===== src/rtl/truth_table_pkg.sv =====
// Shared definitions for the truth-table sweeper: FSM state type, vector
// count, vector-index to table-bit mapping and named gate codes.
package truth_table_pkg;

   typedef enum logic [1:0] {
      IDLE,
      DRIVE,
      SAMPLE,
      DONE
   } state_t;

   localparam int unsigned NUM_VECTORS = 8;

   localparam logic [7:0] GATE_0X00 = 8'h00;
   localparam logic [7:0] GATE_0X22 = 8'h22;
   localparam logic [7:0] GATE_0X80 = 8'h80;
   localparam logic [7:0] GATE_0X96 = 8'h96;
   localparam logic [7:0] GATE_0XFE = 8'hFE;

   // Vector 000 lands in bit 7, 111 in bit 0, so the word reads as the hex name.
   function automatic logic [2:0] vec_to_bit(input logic [2:0] v);
      return 3'd7 - v;
   endfunction

endpackage


===== src/rtl/settle_counter.sv =====
// Down-counter used to time the settle window of each vector.
// Ports:
//   clk      rising-edge clock
//   rst      synchronous active-high reset (count -> 0)
//   load     load load_val (has priority over counting)
//   en       count enable; count decrements while non-zero
//   load_val value loaded on load
//   expire   high while enabled and the count has reached zero
module settle_counter #(
   parameter int unsigned WIDTH = 8
) (
   input  logic             clk,
   input  logic             rst,
   input  logic             load,
   input  logic             en,
   input  logic [WIDTH-1:0] load_val,
   output logic             expire
);

   logic [WIDTH-1:0] count;

   always_ff @(posedge clk) begin
      if (rst) begin
         count <= '0;
      end else if (load) begin
         count <= load_val;
      end else if (en && (count != '0)) begin
         count <= count - 1'b1;
      end
   end

   assign expire = en && (count == '0);

endmodule


===== src/rtl/truth_table_sweeper.sv =====
// Drives a 3-input gate through vectors 000..111, samples its output after a
// settle window, assembles the MSB-first truth-table word and compares it with
// EXPECTED.
// Ports:
//   clk        rising-edge clock
//   rst        synchronous active-high reset
//   start      one-cycle sweep request (ignored while busy)
//   in1/in2/in3 gate inputs, MSB..LSB of the vector index
//   dut_out    gate output under test
//   busy       sweep in progress
//   done       sweep finished, held until next start or reset
//   table_out  captured truth-table word
//   match      table_out == EXPECTED, only while done
//   unstable   (only with TRUTH_TABLE_SWEEPER_STABILITY_EN) output changed
//              between the last settle cycle and the sample cycle
// Optional feature macro: TRUTH_TABLE_SWEEPER_STABILITY_EN
module truth_table_sweeper
   import truth_table_pkg::*;
#(
   parameter int unsigned SETTLE_CYCLES = 2,
   parameter logic [7:0]  EXPECTED      = GATE_0X22
) (
   input  logic       clk,
   input  logic       rst,
   input  logic       start,
   output logic       in1,
   output logic       in2,
   output logic       in3,
   input  logic       dut_out,
   output logic       busy,
   output logic       done,
   output logic [7:0] table_out,
`ifdef TRUTH_TABLE_SWEEPER_STABILITY_EN
   output logic       unstable,
`endif
   output logic       match
);

   if ((SETTLE_CYCLES < 1) || (SETTLE_CYCLES > 255)) begin : g_bad_settle
      $error("truth_table_sweeper: SETTLE_CYCLES must be in 1..255");
   end

   localparam logic [7:0] LOAD_VAL = 8'(SETTLE_CYCLES - 1);
   localparam logic [2:0] LAST_VEC = 3'(NUM_VECTORS - 1);

   state_t     state;
   logic [2:0] vec;
   logic [7:0] next_table;
   logic       start_ok;
   logic       cnt_load;
   logic       expire;
   logic       word_ok;

   assign {in1, in2, in3} = vec;
   assign start_ok = start && ((state == IDLE) || (state == DONE));
   assign cnt_load = start_ok || ((state == SAMPLE) && (vec != LAST_VEC));

   always_comb begin
      next_table = table_out;
      next_table[vec_to_bit(vec)] = dut_out;
   end

`ifdef TRUTH_TABLE_SWEEPER_STABILITY_EN
   logic last_drive;
   logic unstable_next;
   assign unstable_next = unstable || (dut_out != last_drive);
   assign word_ok = (next_table == EXPECTED) && !unstable_next;
`else
   assign word_ok = (next_table == EXPECTED);
`endif

   settle_counter #(
      .WIDTH(8)
   ) u_settle (
      .clk     (clk),
      .rst     (rst),
      .load    (cnt_load),
      .en      (state == DRIVE),
      .load_val(LOAD_VAL),
      .expire  (expire)
   );

   always_ff @(posedge clk) begin
      if (rst) begin
         state     <= IDLE;
         vec       <= '0;
         busy      <= 1'b0;
         done      <= 1'b0;
         match     <= 1'b0;
         table_out <= '0;
`ifdef TRUTH_TABLE_SWEEPER_STABILITY_EN
         unstable   <= 1'b0;
         last_drive <= 1'b0;
`endif
      end else begin
         case (state)
            IDLE, DONE: begin
               if (start) begin
                  state     <= DRIVE;
                  vec       <= '0;
                  table_out <= '0;
                  busy      <= 1'b1;
                  done      <= 1'b0;
                  match     <= 1'b0;
`ifdef TRUTH_TABLE_SWEEPER_STABILITY_EN
                  unstable  <= 1'b0;
`endif
               end
            end
            DRIVE: begin
               if (expire) begin
                  state <= SAMPLE;
`ifdef TRUTH_TABLE_SWEEPER_STABILITY_EN
                  last_drive <= dut_out;
`endif
               end
            end
            SAMPLE: begin
               table_out <= next_table;
`ifdef TRUTH_TABLE_SWEEPER_STABILITY_EN
               unstable  <= unstable_next;
`endif
               if (vec == LAST_VEC) begin
                  // vec is left at 111 so the gate inputs do not wrap.
                  state <= DONE;
                  busy  <= 1'b0;
                  done  <= 1'b1;
                  match <= word_ok;
               end else begin
                  vec   <= vec + 3'd1;
                  state <= DRIVE;
               end
            end
            default: state <= IDLE;
         endcase
      end
   end

endmodule

===== config.mk =====
export PLATFORM = ihp-sg13g2
export DESIGN_NAME = truth_table_sweeper
export DESIGN_NICKNAME = d
export VERILOG_FILES = /design/src/rtl/truth_table_pkg.sv /design/src/rtl/settle_counter.sv /design/src/rtl/truth_table_sweeper.sv
export SDC_FILE = /design/constraint.sdc
export NUM_CORES = 1
export LEC_CHECK = 0
export ABC_AREA = 1
export BUFFER_PORTS_ARGS = -buffer_cell sg13g2_buf_2
export CAP_MARGIN = 20
export CORE_MARGIN = 18
export CORE_UTILIZATION = 55
export DETAILED_ROUTE_END_ITERATION = 6
export PLACE_DENSITY_LB_ADDON = 0.12
export SETUP_SLACK_MARGIN = 0.1
export SLEW_MARGIN = 10
export SYNTH_ARGS = -nofsm -noshare
export SYNTH_HDL_FRONTEND = slang
export SYNTH_SLANG_ARGS = --single-unit

===== constraint.sdc =====
create_clock -name clk -period 1.31 [get_ports clk]
set_input_delay 0.131 -clock clk [delete_from_list [all_inputs] [get_ports clk]]
set_output_delay 0.131 -clock clk [all_outputs]
set_load 0.03 [all_outputs]

==> key figures, run 1 <==
Critical path
  – R2R cell count: 6
  – Cells along the critical path: inv_1 > nand3_1 > nor4_2 > a21oi_2 > o21ai_1 > a21oi_1
  – Critical path launch point: u_settle.count[2]
  – Arrival time reported for the critical path endpoint: 1250 ps
  – Slowest cell on crit path: sg13g2_dfrbpq_1
  – Start of the worst register-to-register path: u_settle.count[2]
  – Worst Path Max Fanout: 7
  – Capturing element of the worst setup path: u_settle.count[5]
  – Top cell family by delay on the critical path: simple AND/OR/NAND/NOR gates
  – Crit path required time: 1400 ps
  – Total stage count of the critical path: 6
  – Crit path kind: reg2reg
  – Worst reg2reg path endpoint: u_settle.count[5]
  – CP Buf/Inv Count: 1
  – CP peak stage delay: 210 ps
  – Slack of the worst reg-to-reg path: 150 ps
  – Critical path capture point type: register
  – Startpoint type of the worst setup path: register

Synthesis
  – Compound-gate portion of the synthesized area: 15.59%
  – Largest family of logic cells by synthesized area: simple AND/OR/NAND/NOR gates
  – Simple logic cell fraction of the synthesized area: 28.01%
  – Synthesized flop and latch total: 24
  – Post-synthesis cell area: 0.002351 sq mm
  – Seq/Total Area, Yosys: 50.00%
  – Warnings from Yosys: 1
  – Synthesized netlist cell count: 168
  – Post-synthesis average cell area: 14.00 sq um
  – Xor and xnor area share after synthesis: 0.6173%
  – Mux cell area share after synthesis: 0%
  – Library cells used by synthesis: 20

CTS
  – Number of sinks on the clock net: 24
  – Clock root buffer: sg13g2_buf_2
  – Clock-pin slew of the registers on the worst-case setup and hold paths: 70 ps
  – Clock insertion delay at the later pin of the skew report: 200 ps
  – Clock tree from TritonCTS: built
  – Number of clock buffers inserted by TritonCTS: 5
  – H-tree Lvls: 2
  – Maximum buffer depth of the clock tree: 2

Routing
  – Routed via count: 1191
  – Per-cell via count in the routed design: 5.341
  – Iter 0 DRT Violations: 66
  – Average detailed-routed wire length per instance: 18.92 um
  – DRT antenna net count: 0
  – Final Routed Wirelength: 4.220 mm
  – Number of DRC violations after detailed routing: 0
  – Drt pass-1 iters: 4

Placed design
  – Routability congestion estimate from global placement: 0.4595
  – Area after DPL: 0.002694 sq mm
  – HPWL after DPL: 3.245 mm
  – Count of buffers inserted at the top-level ports: 17

Power and ir drop
  – Total power: 1.490 mW
  – Worst voltage drop across the vdd grid: 6.380 mV
  – Power density relative to cell area: 528.0 mW/mm^2
  – Lkg Pwr: 90.97 nW

Cells and area
  – Layout-stage area growth over the synthesis result: 19.98%
  – Most frequent cells in the layout: 35 x sg13g2_nand2_1, 27 x sg13g2_a21oi_1, 24 x sg13g2_tiehi
  – Number of inserted filler cells in the final layout: 235
  – Diodes inserted: 0
  – Leading cell type in the layout, fill and taps excluded: sg13g2_nand2_1
  – Final net count: 229
  – Layout cell share with drive strength beyond 1: 18.39%
  – Post-route design area: 0.002821 sq mm

STA
  – Worst Clk Skew: 12.51 ps
  – Clock period minus worst slack: 1159 ps
  – Slew at the pin closest to its max-slew limit: 191.3 ps
  – Setup violation total in the final timing report: 0
  – Number of hold-slack violations in the final timing report: 0
  – Number of max-fanout violations in the final report: 0
  – Post-route worst hold slack: 91.12 ps
  – Final worst path period share: 88.51%
  – Worst rel slew slack: 92.37%
  – Unrepaired setup endpoints after global routing: yes
  – Post-route setup TNS: 0 ps
  – Maximum achievable frequency: 0.8625 GHz
  – Number of pins exceeding their max-slew limit in the final report: 0

Global route
  – Vias in the first global route: 1215
  – Antenna violations before repair: 0
  – Pin count of the biggest net entering global routing: 9
  – Overall track demand over capacity in global routing: 5.987%
  – First-pass GRT wire length: 6.984 mm
  – Grt ovf: 0

Floorplanning
  – Die height: 101.4 um
  – Row count: 17
  – Core area: 0.004164 sq mm
  – Number of tap cells added at floorplan: 0
  – Die Footprint: 0.01028 sq mm
  – Horizontal die dimension: 101.4 um
  – Ports: 18
  – Starting density of the core: 56.47%

Min path
  – HP Class: in2reg

Flow run
  – # Max-Cap Violations: 0

Outcome
  – Outcome: complete, no violations
## worst register-to-register path, stage by stage, from the launching register on
cell             delay [ps]
sg13g2_dfrbpq_1         210
sg13g2_inv_1             80
sg13g2_nand3_1          200
sg13g2_nor4_2           200
sg13g2_a21oi_2          170
sg13g2_o21ai_1           90
sg13g2_a21oi_1           90
## where the power goes
group / switching, mW / internal, mW
Combinational: 0.148 / 0.0733
Sequential: 0.0156 / 1.03
Clock: 0.150 / 0.0767
Total: 0.313 / 1.18
## per-layer routing
| metal | up-vias | wire length, um | GRT usage, % |
|---|---|---|---|
| Metal5 | - | 0 | 0 |
| Metal3 | 33 | 1797 | 9.153 |
| Metal4 | 0 | 187 | 0.3288 |
| Metal1 | 651 | - | - |
| Metal2 | 507 | 2235 | 15.36 |
## cells in the mapped netlist
library cell	n	share of area [%]
sg13g2_nand2_1	39	12
sg13g2_a21oi_1	28	11
sg13g2_dfrbpq_1	24	50
sg13g2_inv_1	21	4.9
sg13g2_nor2_1	14	4.3
sg13g2_nand3_1	11	4.2
sg13g2_o21ai_1	8	3.1
sg13g2_nand2b_1	5	1.9
sg13g2_nand2_2	3	1.4
sg13g2_buf_1	2	0.62
sg13g2_nor2_2	2	0.93
sg13g2_nor2b_1	2	0.77
sg13g2_nor3_1	2	0.77
sg13g2_a21oi_2	1	0.62
sg13g2_a221oi_1	1	0.62
sg13g2_a22oi_1	1	0.46
sg13g2_nor3_2	1	0.69
sg13g2_nor4_2	1	0.93
sg13g2_tiehi	1	0.31
sg13g2_xnor2_1	1	0.62
## cells by family after synthesis
kind of cell              count (synthesis)
other                                     1
and+or+nand+nor                          80
DFF                                      24
AOI/OAI and AO/OA                        39
buffers and inverters                    23
xor gates and xnor gates                  1
## cell type report
cell class	instances	area [sq um]	share of cell area [%]
repair buffers	29	243.1	8.617
clock buffers	5	45.36	1.608
tie cells	24	174.2	6.174
inverters	21	116.1	4.116
flip-flops and latches	24	1183	41.93
multi-input cells	120	1060	37.56
## registers in the layout, indices dropped and copies added (netlist names)
| signal | cells |
|---|---|
| table_out | 8 |
| u_settle.count | 8 |
| vec | 3 |
| state | 2 |
| busy | 1 |
| done | 1 |
| match | 1 |
## timing repair
item,in CTS,in global routing
pin swaps,1,7
setup buffers,0,7
resized for setup,2,9
hold buffers,0,0
endpoints found under the setup margin,7,15
## how the worst min path moves through the flow
stage / from / end / depth (start not counted)
floorplan: rst / table_out[1] / 1
global placement: done / done / 2
detailed placement: u_settle.count[7] / u_settle.count[7] / 2
CTS: rst / state[0] / 2
global route: rst / state[0] / 2
finish: rst / state[0] / 2
## per-stage QoR
| stage | worst slack (ps) | std cells | util [%] |
|---|---|---|---|
| 6_report | 150.6 | 223 | 67.76 |
| 5_1_grt | 70.62 | 223 | 67.76 |
| 4_1_cts | 110.7 | 216 | 65.88 |
| 3_5_place_dp | 92.53 | 211 | 64.71 |
| 3_3_place_gp | 112.8 | 211 | 64.71 |
| 2_1_floorplan | 247.3 | 191 | - |
No activity file was read; power rests on OpenSTA's default activity.
==> run 2, diff against run 1 <==
REMOVE_ABC_BUFFERS = 1   (was not set)
==> key figures, run 2 (same netlist as run 1, synthesis figures left out) <==
Cells and area
  – Layout-stage area growth over the synthesis result: 20.83%
  – Most frequent cells in the layout: 36 x sg13g2_nand2_1, 27 x sg13g2_a21oi_1, 24 x sg13g2_tiehi, 24 x sg13g2_buf_2, 21 x sg13g2_dfrbpq_1
  – Final net count: 232
  – Number of inserted filler cells in the final layout: 224
  – Area taken by flip-flops and latches: 0.001181 sq mm
  – Area of combinational cells with multiple inputs: 0.001056 sq mm
  – Final Instance Count excl. Fillers: 226
  – Top Registers: table_out (8), u_settle.count (8), vec (3)
  – Diodes inserted: 0
  – Post-route design area: 0.002841 sq mm
  – Layout cell share with drive strength beyond 1: 18.14%
  – Leading cell type in the layout, fill and taps excluded: sg13g2_nand2_1

Power and ir drop
  – Lkg Pwr: 91.37 nW
  – Total power: 1.496 mW
  – Power density relative to cell area: 526.4 mW/mm^2
  – Worst voltage drop across the vdd grid: 3.636 mV

Critical path
  – CP peak stage delay: 200 ps
  – Slowest cell on crit path: sg13g2_dfrbpq_2
  – Crit path kind: reg2reg
  – Worst Path Max Fanout: 7
  – Startpoint type of the worst setup path: register
  – Crit path required time: 1390 ps
  – Start of the worst register-to-register path: u_settle.count[1]
  – CP Buf/Inv Count: 1
  – Top cell family by delay on the critical path: simple AND/OR/NAND/NOR gates
  – Arrival time reported for the critical path endpoint: 1290 ps
  – Critical path launch point: u_settle.count[1]
  – Critical path capture point type: register
  – Cells along the critical path: nor2_2 > nand3_1 > buf_1 > nor4_2 > a21oi_2 > nor2_2 > nor2_1 > nor2_1

Global route
  – Fraction of Metal3 tracks used by global routing: 8.878%
  – Most Used Layer, Global Route: Metal2
  – Grt ovf: 0
  – GR Metal2 Demand/Resource: 16.20%
  – Vias in the first global route: 1179
  – Overall track demand over capacity in global routing: 6.087%
  – Pin count of the biggest net entering global routing: 9
  – First-pass GRT wire length: 6.962 mm
  – Antenna violations before repair: 0
  – Metal4 GRT Util: 0.3288%

Placed design
  – Cell count after placement: 210
  – Count of buffers inserted at the top-level ports: 17
  – Routability congestion estimate from global placement: 0.4758
  – Area after DPL: 0.002687 sq mm
  – HPWL after DPL: 3.161 mm

Min path
  – HP Class: in2reg
  – Worst min-delay path startpoint: rst

STA
  – Setup violation total in the final timing report: 0
  – Slew at the pin closest to its max-slew limit: 207.0 ps
  – Number of max-fanout violations in the final report: 0
  – Number of hold-slack violations in the final timing report: 0
  – Final worst path period share: 92.76%
  – Worst rel slew slack: 91.74%
  – Maximum achievable frequency: 0.8229 GHz
  – Unrepaired setup endpoints after global routing: yes
  – Post-route worst hold slack: 103.9 ps
  – Clock period minus worst slack: 1215 ps
  – Number of pins exceeding their max-slew limit in the final report: 0
  – Worst Clk Skew: 8.748 ps
  – Post-route setup TNS: 0 ps

Floorplanning
  – Number of tap cells added at floorplan: 0
  – Horizontal die dimension: 101.4 um
  – Ports: 18
  – Die Footprint: 0.01028 sq mm
  – Row count: 17
  – Starting density of the core: 56.47%
  – Core area: 0.004164 sq mm
  – Die height: 101.4 um

CTS
  – Number of clock buffers inserted by TritonCTS: 5
  – Clock root buffer: sg13g2_buf_2
  – Number of sinks on the clock net: 24
  – Clock insertion delay at the later pin of the skew report: 210 ps
  – Clock-pin slew of the registers on the worst-case setup and hold paths: 70 ps
  – Clock tree from TritonCTS: built
  – Maximum buffer depth of the clock tree: 2
  – H-tree Lvls: 2
  – Hold bufs inserted after CTS: 0

Routing
  – Number of DRC violations after detailed routing: 0
  – Average detailed-routed wire length per instance: 18.76 um
  – Routed via count: 1224
  – DRT antenna net count: 0
  – Final Routed Wirelength: 4.240 mm
  – Iter 0 DRT Violations: 77
  – Drt pass-1 iters: 4
  – Per-cell via count in the routed design: 5.416

Outcome
  – Outcome: complete, no violations

Flow run
  – # Max-Cap Violations: 0
==> run 2: final cells by class <==
type	instances	area share, %
Inverter	21	4.151
Clock buffer	5	1.596
Sequential cell	24	41.57
Multi-Input combinational cell	120	37.16
Tie cell	24	6.130
Timing Repair Buffer	32	9.387
==> run 2: through the flow <==
stage               util [%]  setup slack (ps)
finish                 68.24             94.79
global route           68.24            -17.46
CTS                    65.71             124.2
detailed placement     64.53             110.6
global placement       64.53             107.0
floorplan                  -             224.7
==> run 2: repair_timing <==
| action | in CTS | in global routing |
|---|---|---|
| setup buffers | 0 | 11 |
| resized for setup | 2 | 8 |
| setup endpoints to repair | 3 | 14 |
| pin swaps | 0 | 3 |
==> run 2: path summary, 6_finish.rpt <==
kind / to / slack, ps / cells past startpoint
worst max-delay path: u_settle.count[0] / 90 / 8
worst min-delay path: table_out[6] / 100 / 2
worst max register to register: u_settle.count[0] / 90 / 8
worst min register to register: u_settle.count[7] / 290 / 2
==> run 2: power breakdown <==
group | internal (mW) | switching [mW]
Combinational | 0.0751 | 0.154
Clock | 0.0766 | 0.150
Sequential | 1.03 | 0.0147
Total | 1.18 | 0.318
==> run 2: metal layers <==
layer,part of all wire [%],wire [um],vias up
Metal2,54,2273,511
Metal5,0.24,10,-
Metal1,-,-,662
Metal3,42,1770,49
Metal4,4.4,186,2
==> run 2: worst register-to-register path, stage delays in order (launching register included) <==
cell and delay, ps:
sg13g2_dfrbpq_2 200, sg13g2_nor2_2 100, sg13g2_nand3_1 160, sg13g2_buf_1 120, sg13g2_nor4_2 170, sg13g2_a21oi_2 180, sg13g2_nor2_2 70, sg13g2_nor2_1 50
sg13g2_nor2_1 50
==> run 3, diff against run 2 <==
SYNTH_HIERARCHICAL = 1   (was not set)
==> key figures, run 3 <==
Routing
  – Iter 0 DRT Violations: 85
  – Per-cell via count in the routed design: 5.251
  – Number of DRC violations after detailed routing: 0
  – Routed via count: 1465
  – Final Routed Wirelength: 5.032 mm
  – DRT antenna net count: 0
  – Average detailed-routed wire length per instance: 18.04 um
  – Drt pass-1 iters: 4

Synthesis
  – Library cells used by synthesis: 25
  – Post-synthesis cell area: 0.002702 sq mm
  – Top-area cell type share of the netlist area: 43.52%
  – Biggest area contributors in the synthesized netlist: sg13g2_dfrbpq_1 44%, sg13g2_nand2_1 11%, sg13g2_a21oi_1 7.1%
  – Post-synthesis average cell area: 13.37 sq um
  – Synthesized flop and latch total: 24
  – Warnings from Yosys: 4
  – Top post-synthesis cells by count: 41 x sg13g2_nand2_1, 24 x sg13g2_dfrbpq_1, 22 x sg13g2_inv_1
  – Count leader, synth: sg13g2_nand2_1
  – Seq/Total Area, Yosys: 43.52%
  – Cell type with the largest total area after synthesis: sg13g2_dfrbpq_1
  – Top_reg_cell synth: sg13g2_dfrbpq_1
  – Synthesized netlist cell count: 202

Cells and area
  – Post-layout util: 72.22%
  – Most frequent cells in the layout: 35 x sg13g2_nand2_1, 25 x sg13g2_tiehi, 25 x sg13g2_buf_1
  – Layout cell share with drive strength beyond 1: 24.37%
  – Top Registers: table_out (8), u_settle/count (8), vec (3)
  – Diodes inserted: 0
  – Leading cell type in the layout, fill and taps excluded: sg13g2_nand2_1
  – Area of combinational cells with multiple inputs: 0.001359 sq mm
  – Final net count: 285
  – Layout-stage area growth over the synthesis result: 26.59%
  – Number of inserted filler cells in the final layout: 234
  – Area taken by flip-flops and latches: 0.001181 sq mm

Floorplanning
  – Ports: 18
  – Horizontal die dimension: 106.1 um
  – Die Footprint: 0.01125 sq mm
  – Number of tap cells added at floorplan: 0
  – Die height: 106.1 um
  – Core area: 0.004736 sq mm
  – Starting density of the core: 57.05%
  – Row count: 18

Outcome
  – Outcome: complete, no violations

Global route
  – Vias in the first global route: 1465
  – First-pass GRT wire length: 8.092 mm
  – Overall track demand over capacity in global routing: 6.478%
  – Pin count of the biggest net entering global routing: 9
  – Grt ovf: 0
  – Fraction of Metal3 tracks used by global routing: 10.42%
  – GR Metal2 Demand/Resource: 15.93%
  – Antenna violations before repair: 0
  – Metal4 GRT Util: 0.2641%
  – Most Used Layer, Global Route: Metal2

Placed design
  – Count of buffers inserted at the top-level ports: 17
  – HPWL after DPL: 3.638 mm
  – Routability congestion estimate from global placement: 0.4520

STA
  – Worst Clk Skew: 6.774 ps
  – Unrepaired setup endpoints after global routing: yes
  – Final worst path period share: 91.52%
  – Post-route setup TNS: 0 ps
  – Setup violation total in the final timing report: 0
  – Maximum achievable frequency: 0.8341 GHz
  – Worst rel slew slack: 93.02%
  – Slew at the pin closest to its max-slew limit: 175.0 ps
  – Clock period minus worst slack: 1199 ps
  – Number of hold-slack violations in the final timing report: 0
  – Number of pins exceeding their max-slew limit in the final report: 0
  – Number of max-fanout violations in the final report: 0

Critical path
  – Crit path required time: 1380 ps
  – Arrival time reported for the critical path endpoint: 1270 ps
  – Worst Path Max Fanout: 4
  – Crit path kind: reg2reg
  – Startpoint type of the worst setup path: register
  – Critical path capture point type: register

CTS
  – Clock root buffer: sg13g2_buf_4
  – Clock tree from TritonCTS: built
  – Maximum buffer depth of the clock tree: 2
  – H-tree Lvls: 2
  – Clock insertion delay at the later pin of the skew report: 190 ps
  – Number of sinks on the clock net: 24
  – Number of clock buffers inserted by TritonCTS: 5
  – Clock-pin slew of the registers on the worst-case setup and hold paths: 50 ps

Flow run
  – # Max-Cap Violations: 0

Power and ir drop
  – Total power: 2.651 mW
  – Power density relative to cell area: 775.0 mW/mm^2
  – Lkg Pwr: 98.35 nW
  – Worst voltage drop across the vdd grid: 22.58 mV

Min path
  – HP Class: in2reg
[run 3: cell count changes in the layout (fill, tap and decap cells not counted), moves of 3 or more]
cell            previous run  this run
sg13g2_nor3_2              1         4
sg13g2_buf_1              13        25
sg13g2_inv_4               0         4
sg13g2_nand4_1             0         3
sg13g2_nor2_2              2         6
sg13g2_tielo               0         7
sg13g2_buf_4               0         6
sg13g2_buf_2              24        18
sg13g2_nand3_1            11        19
sg13g2_nand2_2             6        16
sg13g2_a21oi_2             2         5
sg13g2_o21ai_1             8        13
sg13g2_a21oi_1            27        18
[run 3: cells by family (layout without fill, tap and decap cells)]
kind of cell / count (synthesis) / count (layout) / share of synthesized area [%]
buf+inv: 29 / 77 / 7.186
flops: 24 / 24 / 43.52
simple gates: 106 / 106 / 34.18
compound gates: 39 / 39 / 13.77
other cells: 3 / 32 / 0.8059
xor+xnor: 1 / 1 / 0.5373
[run 3: layout make-up]
| class | count | area share, % |
|---|---|---|
| Clock buffer | 5 | 2.122 |
| Inverter | 26 | 4.934 |
| Multi-Input combinational cell | 146 | 39.73 |
| Sequential cell | 24 | 34.54 |
| Tie cell | 32 | 6.790 |
| Timing Repair Buffer | 46 | 11.88 |
[run 3: worst paths after layout]
kind / endpoint / depth (start not counted) / slack, ps / startpoint
max: u_settle/count[1] / 9 / 110 / u_settle/count[2]
min: state[0] / 2 / 90 / rst
max reg2reg: u_settle/count[1] / 9 / 110 / u_settle/count[2]
min reg2reg: busy / 2 / 300 / busy
[run 3: metrics by stage]
stage          hold slack (ps)  std cells  cell area (sq um)  worst slack [ps]
3_3_place_gp             289.3        262               3157             98.38
4_1_cts                  96.21        270               3262             99.76
6_report                 93.43        279               3420             111.1
5_1_grt                  96.05        279               3420             10.50
2_1_floorplan            180.9        228               2874             2.530
3_5_place_dp             290.5        262               3157             59.52
[run 3: repair_timing]
| item | 4_1_cts | 5_1_grt |
|---|---|---|
| endpoints found under the setup margin | 8 | 17 |
| hold endpoints to repair | 0 | 0 |
| gates resized for setup | 3 | 22 |
| hold buffers | 0 | 0 |
| pin swaps | 3 | 12 |
| setup buffers | 3 | 9 |
[run 3: critical path, cell delays in order, from the launching register on]
cell and delay, ps:
sg13g2_dfrbpq_2 200, sg13g2_inv_1 60, sg13g2_nand3_1 120, sg13g2_nor3_2 120, sg13g2_buf_1 100, sg13g2_nand3_1 110
sg13g2_nand2_2 80, sg13g2_buf_1 110, sg13g2_nand3_1 80, sg13g2_a21oi_1 90
[run 3: layer usage]
layer / vias to the layer above / wire (um)
Metal5: - / 0
Metal4: 0 / 297
Metal3: 48 / 2097
Metal2: 621 / 2637
Metal1: 796 / -
[run 3: power by group]
| group | internal (mW) | switching [mW] |
|---|---|---|
| clock | 0.141 | 0.152 |
| combinational | 0.433 | 0.657 |
| sequential | 1.19 | 0.0760 |
| total | 1.77 | 0.885 |
